--- src/rtl/cdr_phase_picker.sv ---
// cdr_phase_picker: picks the sample phase of a 2x oversampled stream and packs recovered bits into words
module cdr_phase_picker #(
  parameter int OUT_WIDTH    = 8,
  parameter int ACC_WIDTH    = 6,
  parameter int THRESH       = 8,
  parameter int LOCK_NIBBLES = 16
) (
  input  logic                 clk,
  input  logic                 rst,
  input  logic                 in_valid,
  input  logic [3:0]           in_data,
  output logic                 out_valid,
  output logic [OUT_WIDTH-1:0] out_data,
  output logic                 out_phase,
  output logic                 out_locked
);
  localparam int BW  = OUT_WIDTH + 2;
  localparam int FW  = $clog2(OUT_WIDTH + 3);
  localparam int LW  = $clog2(LOCK_NIBBLES + 1);
  localparam int AW1 = ACC_WIDTH + 1;
  localparam logic signed [ACC_WIDTH:0] TP = AW1'(THRESH);
  localparam logic signed [ACC_WIDTH:0] TN = -TP;
  typedef enum logic {EVEN, ODD} phase_t;
  phase_t                      phase;
  logic                        prev, slip, sw, done;
  logic signed [ACC_WIDTH-1:0] acc;
  logic signed [ACC_WIDTH:0]   sum, acc_nx;
  logic signed [2:0]           delta;
  logic [3:0]                  e;
  logic [1:0]                  v_even, v_odd, n;
  logic [2:0]                  em;
  logic [BW-1:0]               bbuf, merged;
  logic [FW-1:0]               fill, tot;
  logic [LW-1:0]               cnt;
  always_comb begin
    e      = in_data ^ {in_data[2:0], prev};
    v_even = {1'b0, e[1]} + {1'b0, e[3]};
    v_odd  = {1'b0, e[0]} + {1'b0, e[2]};
    delta  = $signed({1'b0, v_even}) - $signed({1'b0, v_odd});
    sum    = AW1'(acc) + AW1'(delta);
    acc_nx = sum > TP ? TP : sum < TN ? TN : sum;
    sw     = phase == EVEN ? acc_nx == TN : acc_nx == TP;
    em     = slip ? (phase == ODD ? {in_data[3], in_data[1], prev} : {2'b0, in_data[2]})
                  : (phase == ODD ? {1'b0, in_data[3], in_data[1]} : {1'b0, in_data[2], in_data[0]});
    n      = slip ? (phase == ODD ? 2'd3 : 2'd1) : 2'd2;
    merged = bbuf | (BW'(em) << fill);
    tot    = fill + FW'(n);
    done   = tot >= FW'(OUT_WIDTH);
  end
  always_ff @(posedge clk) begin
    if (rst) begin
      phase     <= EVEN;
      acc       <= '0;
      prev      <= 1'b0;
      slip      <= 1'b0;
      bbuf      <= '0;
      fill      <= '0;
      cnt       <= '0;
      out_valid <= 1'b0;
      out_data  <= '0;
    end else begin
      out_valid <= in_valid && done;
      if (in_valid) begin
        prev  <= in_data[3];
        slip  <= sw;
        acc   <= sw ? '0 : acc_nx[ACC_WIDTH-1:0];
        phase <= sw ? (phase == EVEN ? ODD : EVEN) : phase;
        cnt   <= sw ? '0 : cnt == LW'(LOCK_NIBBLES) ? cnt : cnt + 1'b1;
        bbuf  <= done ? merged >> OUT_WIDTH : merged;
        fill  <= done ? tot - FW'(OUT_WIDTH) : tot;
        if (done) out_data <= merged[OUT_WIDTH-1:0];
      end
    end
  end
  assign out_phase  = phase == ODD;
  assign out_locked = cnt == LW'(LOCK_NIBBLES);
endmodule

--- config.mk ---
export PLATFORM = ihp-sg13g2
export DESIGN_NAME = cdr_phase_picker
export DESIGN_NICKNAME = d
export VERILOG_FILES = /design/src/rtl/cdr_phase_picker.sv
export SDC_FILE = /design/constraint.sdc
export NUM_CORES = 1
export LEC_CHECK = 0
export BUFFER_PORTS_ARGS = -buffer_cell sg13g2_buf_2
export CAP_MARGIN = 20
export CORE_MARGIN = 24
export CORE_UTILIZATION = 40
export CTS_CLUSTER_SIZE = 4
export DETAILED_ROUTE_END_ITERATION = 10
export GPL_TIMING_DRIVEN = 0
export PLACE_DENSITY_LB_ADDON = 0.1
export SETUP_SLACK_MARGIN = 0.2
export SLEW_MARGIN = 15
export SYNTH_ARGS = -nofsm -noshare
export SYNTH_HDL_FRONTEND = slang
export SYNTH_SLANG_ARGS = --single-unit
--- constraint.sdc ---
create_clock -name clk -period 3.3 [get_ports clk]
set_input_delay 0.165 -clock clk [delete_from_list [all_inputs] [get_ports clk]]
set_output_delay 0.165 -clock clk [all_outputs]
set_load 0.1 [all_outputs]
==> results of run 1 <==
## synthesized netlist by cell type (all sizes together) (7+ instances only)
| cell type | number | area (µm²) |
|---|---|---|
| nor2 | 41 | 301.2 |
| a21oi | 36 | 332.0 |
| dfrbpq | 35 | 1715 |
| nand2 | 29 | 217.7 |
| o21ai | 17 | 154.2 |
| inv | 16 | 87.09 |
| buf | 14 | 172.4 |
| nor3 | 14 | 134.3 |
| and2 | 13 | 119.8 |
| mux2 | 8 | 148.8 |
| xnor2 | 8 | 116.1 |
| a21o | 7 | 90.72 |
| nand3 | 7 | 63.50 |
| nor2b | 7 | 70.76 |
## area by class of cell
cell class / count / area, µm²
multi-input cells: 212 / 2083
fillers: 633 / 5207
clock inverters: 5 / 27.22
repair buffers: 28 / 230.4
tie cells: 35 / 254.0
clock buffers: 9 / 130.6
inverters: 16 / 87.09
plain buffers: 14 / 172.4
flip-flops and latches: 35 / 1715
## flip-flops by register name, indices dropped and copies added (netlist names)
register,count
acc,5
bbuf,10
cnt,5
fill,3
out_data,8
out_phase,1
out_valid,1
prev,1
slip,1
## layer usage
metal	share of wire	track usage	up-vias
Metal3	0.47	0.08360	15
Metal4	0.013	0	0
Metal2	0.51	0.1136	858
Metal1	-	-	1082
Metal5	0	0	-
## logic make-up (layout without fill, tap and decap cells)
group	count (synthesis)	in the layout	synth area share
buffers and inverters	30	72	0.06384
AOI/OAI and AO/OA	64	64	0.1544
xor gates and xnor gates	12	12	0.04286
DFF	35	35	0.4219
and+or+nand+nor	127	127	0.2692
other	1	35	0.001786
muxes	9	9	0.04598
## metrics by stage
stage               instance area, µm²  std cells  hold slack [ns]  setup slack, ns
floorplan                         4311        312           0.2616            1.757
global placement                  4447        327           0.2733            1.437
detailed placement                4541        340           0.2759            1.303
CTS                               4699        354           0.2191            1.289
global route                      4699        354           0.2334            1.127
finish                            4699        354           0.2335            1.292
## path summary, 6_finish.rpt
check	slack, ns	start	to
hold reg to reg	0.28	bbuf[3]$_SDFFE_PP0P_	bbuf[3]$_SDFFE_PP0P_
hold / removal	0.23	rst	out_data[1]$_SDFFE_PP0P_
setup / recovery	1.29	prev$_SDFFE_PP0P_	acc[5]$_SDFFE_PP0P_
setup reg to reg	1.29	prev$_SDFFE_PP0P_	acc[5]$_SDFFE_PP0P_
## power by group
group	total [mW]	internal, mW	switching [mW]
clock network	0.213	0.105	0.109
registers	0.628	0.611	0.0172
logic	0.194	0.0799	0.115
total	1.04	0.795	0.240
## critical path, delay by kind of cell (launching register included)
kind                   cells  cell delay (ns)
XOR/XNOR                   2             0.32
AO/OA/AOI/OAI              4             0.84
AND/OR/NAND/NOR            2             0.29
buffers and inverters      2             0.23
flip-flops                 1             0.19
## cell usage in the layout, fill, tap and decap left out, types with 2 or more instances in the layout
cell type | synthesis | final
mux2_2 | 2 | 2
buf_2 | 0 | 15
nor2_1 | 40 | 40
buf_1 | 11 | 24
a221oi_1 | 2 | 2
nand2_1 | 27 | 27
nand3b_1 | 2 | 2
nand3_1 | 7 | 7
nor2b_2 | 2 | 2
a21o_1 | 6 | 6
nor2b_1 | 5 | 5
tiehi | 1 | 35
nor3_1 | 13 | 13
buf_4 | 0 | 9
dfrbpq_1 | 35 | 35
or3_1 | 2 | 2
mux2_1 | 6 | 6
xnor2_1 | 8 | 8
nand2b_1 | 2 | 2
xor2_1 | 4 | 4
o21ai_1 | 17 | 17
a21oi_1 | 35 | 35
nand2_2 | 2 | 2
nor4_1 | 4 | 4
buf_8 | 2 | 2
inv_1 | 16 | 21
and2_1 | 12 | 12
a22oi_1 | 2 | 2
nand4_1 | 3 | 3
==> out/results.tsv, run 1 <==
metric	value	unit
outcome	complete, no violations	
die_area	22140	µm²
metal4WireLength	99	µm
grt_overflow_total	0	
gp_congestion	0.5018	
rows	26	
core_area	9907	µm²
clk-insertion-delay-late	0.22	ns
well_tap_count	0	
critPathKind	reg -> reg	
ys_seq_area_frac	0.4219	
rsz0062_at_grt	false	
clock-sinks	35	
grt_pass1_vias	1985	
path_cells	buf_8, buf_1, xor2_1, and2_1, a21oi_2, o21ai_1, xnor2_1, a221oi_1, o21ai_1, nor3_2	
cp-end-kind	register	
critPathMaxStageDelay	0.31	ns
clk_pin_slew_worst_paths	0.05	ns
synth_cell_types	37	
io_pins	18	
finalSetupTns	0	ns
wl_metal2	3.770	mm
cpMostUsedCell	o21ai_1	
clock-root-buffer	buf_4	
dr.pass1.iters	4	
hold_class	in -> reg	
port_buffers	15	
drt-total-wl	7.368	mm
cts_tree	done	
avgSynthCellArea	14.62	µm²
via_per_inst	5.523	
antenna_found_initial	0	
synth_flop_cell	dfrbpq_1	
p_leak	336.5	nW
tightest_slew	0.3290	ns
post-route-util	0.4744	
vias	1955	
syn_area	4064	µm²
fmax	498.1	MHz
die_y	148.8	µm
skew	0.007110	ns
reg2reg_depth	10	
synthCells	278	
post-dp-hpwl	5.754	mm
peakVddDrop	1.522	mV
cp_max_fo	8	
crit_slowest_cell	a221oi_1	
ctsResizeCount	0	
grt_pass1_wl	12.03	mm
postCtsSetupRepairBufs	0	
cts_made_buffers	9	
critPathLaunchType	register	
cts_buffer_depth	2	
ant_nets	0	
drc	0	
min_period	2.008	ns
finalCritPeriodShare	0.6084	
dr.first_iter.drc_count	155	
cp.arrival	2.10	ns
synth-seq-cells	35	
area_growth	15.63	%
max_slew_margin	0.8688	
n_antenna_cell	0	
grt_max_degree	9	
maxSlewViolCount	0	
h-tree-depth	3	
drv_fanout	0	
p_per_area	220.4	nW/µm²
start_util	0.4103	
power	1.036	mW
wl_per_cell	20.81	µm
setup_viol	0	
dieWidth	148.8	µm
holdBufCountCts	0	
drive_gt1_frac	0.1130	
maxCapViolCount	0	
grt.total_usage	0.04855	
required	3.39	ns
wl_metal3	3.498	mm
final_net_count	358	
yosys_warnings	1	
hold_depth	3	
hold_violations	0	
(Power assumes the default switching activity.)
==> inputs of run 2 (changes only) <==
==> constraint.sdc (replaced) <==
create_clock -name clk -period 1.7 [get_ports clk]
set_input_delay 0.085 -clock clk [delete_from_list [all_inputs] [get_ports clk]]
set_output_delay 0.085 -clock clk [all_outputs]
set_load 0.1 [all_outputs]
==> out/results.tsv, run 2 (synthesis results as in run 1) <==
metric	value	unit	change
ant_nets	0		unchanged
post-dp-hpwl	5.611	mm	-2.5%
wl_per_cell	20.42	µm	-1.9%
fmax	632.2	MHz	+27%
rows	26		unchanged
tightest_slew	0.2681	ns	-0.06090 ns
clock-root-buffer	buf_4		
final_common_cell	nor2_1		
setup_viol	0		unchanged
layout_common_cells	38 x nor2_1, 35 x tiehi, 34 x dfrbpq_1		
critPathKind	reg -> reg		
dp_slack	-0.2979	ns	-1.601 ns
outcome	complete, no violations		
core_area	9907	µm²	unchanged
cts_tree	done		
maxCapViolCount	0		unchanged
cp_max_fo	7		-1
grt_pass1_vias	2073		+4.4%
hold_violations	0		unchanged
die_y	148.8	µm	unchanged
n_antenna_cell	0		unchanged
grt_max_degree	9		unchanged
start_util	0.4103		unchanged
h-tree-depth	3		unchanged
final_net_count	372		+3.9%
reg2reg_to	cnt[1]$_SDFFE_PP0P_		
hold_class	in -> reg		
p_leak	323.4	nW	-3.9%
area_growth	21.52	%	
drive_gt1_frac	0.1649		+0.05187
drc	0		unchanged
reg2reg_depth	13		+3
cp.arrival	1.70	ns	-0.40 ns
max_flop_register	bbuf		
nFillCells	623		-1.6%
worstHoldStart	rst		
crit_start	prev$_SDFFE_PP0P_		
post-route-util	0.4985		+0.02418
whs_endpoint	out_data[1]$_SDFFE_PP0P_		
dieWidth	148.8	µm	unchanged
p_per_area	420.7	nW/µm²	+91%
die_area	22140	µm²	unchanged
postPlaceCellArea	4543	µm²	about the same
max_slew_margin	0.8931		+0.02429
drv_fanout	0		unchanged
skew	0.008015	ns	+0.0009048 ns
hold_depth	3		unchanged
dr.first_iter.drc_count	88		-43%
peakVddDrop	5.006	mV	+230%
well_tap_count	0		unchanged
via_per_inst	5.495		-0.51%
holdBufCountCts	0		unchanged
port_buffers	15		unchanged
gp_congestion	0.4963		-1.1%
io_pins	18		unchanged
finalCritPeriodShare	0.9304		+0.3220
reg_top3	bbuf (10), out_data (8)		
stdcell_area	4939	µm²	+5.1%
grt_pass1_wl	12.38	mm	+2.9%
vias	2033		+4.0%
drt-total-wl	7.557	mm	+2.6%
critPathLaunchType	register		
cts_buffer_depth	2		unchanged
cp-end-kind	register		
maxSlewViolCount	0		unchanged
clock-sinks	35		unchanged
required	1.82	ns	-1.57 ns
cts_made_buffers	9		unchanged
grt.total_usage	0.04973		+0.001190
min_period	1.582	ns	-0.4260 ns
grt_overflow_total	0		unchanged
antenna_found_initial	0		unchanged
clk-insertion-delay-late	0.23	ns	about the same
rsz0062_at_grt	true		
r2r-start	prev$_SDFFE_PP0P_		
clk_pin_slew_worst_paths	0.05	ns	about the same
setup_slack	0.1182	ns	-1.174 ns
dr.pass1.iters	4		unchanged
rrSetupSlack	0.12	ns	-1.17 ns
largest_register_ffs	10		unchanged
-- run 2: layout make-up --
cell class / instances / area (µm²) / area share
Inverter: 16 / 88.91 / 0.01800
Clock buffer: 11 / 145.2 / 0.02939
Clock inverter: 5 / 27.22 / 0.005511
Sequential cell: 35 / 1716 / 0.3475
Tie cell: 35 / 254.0 / 0.05143
Multi-Input combinational cell: 212 / 2141 / 0.4335
Timing Repair Buffer: 42 / 393.7 / 0.07972
Buffer: 14 / 172.4 / 0.03490
-- run 2: how the worst max path moves through the flow --
| stage | to | depth (start not counted) |
|---|---|---|
| global route | acc[5]$_SDFFE_PP0P_ | 13 |
| global placement | acc[5]$_SDFFE_PP0P_ | 9 |
| floorplan | acc[5]$_SDFFE_PP0P_ | 9 |
| finish | cnt[1]$_SDFFE_PP0P_ | 13 |
| detailed placement | acc[5]$_SDFFE_PP0P_ | 10 |
| CTS | acc[5]$_SDFFE_PP0P_ | 13 |
-- run 2: critical path, cell delays in order (launching register included) --
cell and delay [ns]:
dfrbpq_1 0.19, buf_8 0.08, buf_16 0.07, nor2b_2 0.10, nor3_2 0.04, a21o_1 0.13, a21o_2 0.17, o21ai_1 0.08
xnor2_1 0.12, a221oi_1 0.08, buf_2 0.12, o21ai_1 0.11, buf_4 0.14, nor2_1 0.04
-- run 2: what timing repair did --
action                                  4_1_cts  5_1_grt
gates resized for setup                      15        6
endpoints found under the setup margin       20       21
hold endpoints to repair                      0        0
cloned                                        0        0
setup buffers                                10        4
pin swaps                                    13        7
-- run 2: per-stage QoR --
stage               std cells  TNS [ns]  power [mW]  hold WS (ns)
global placement          327   -0.2938       1.599        0.2752
global route              370         0       2.185        0.1504
CTS                       366         0       2.078        0.1356
detailed placement        340    -1.929       1.611        0.2730
finish                    370         0       2.078        0.1440
floorplan                 312         0       1.521        0.2241
-- run 2: power by group --
group	switching [mW]	total, mW	internal [mW]
clock	0.215	0.431	0.216
combinational	0.241	0.427	0.186
sequential	0.0339	1.22	1.19
-- run 2: per-layer routing --
| metal | vias to the layer above | wire (µm) | global-route usage |
|---|---|---|---|
| Metal2 | 886 | 3907 | 0.1186 |
| Metal3 | 34 | 3535 | 0.08392 |
| Metal4 | 2 | 106 | 0 |
| Metal5 | - | 7 | 0 |
| Metal1 | 1111 | - | - |
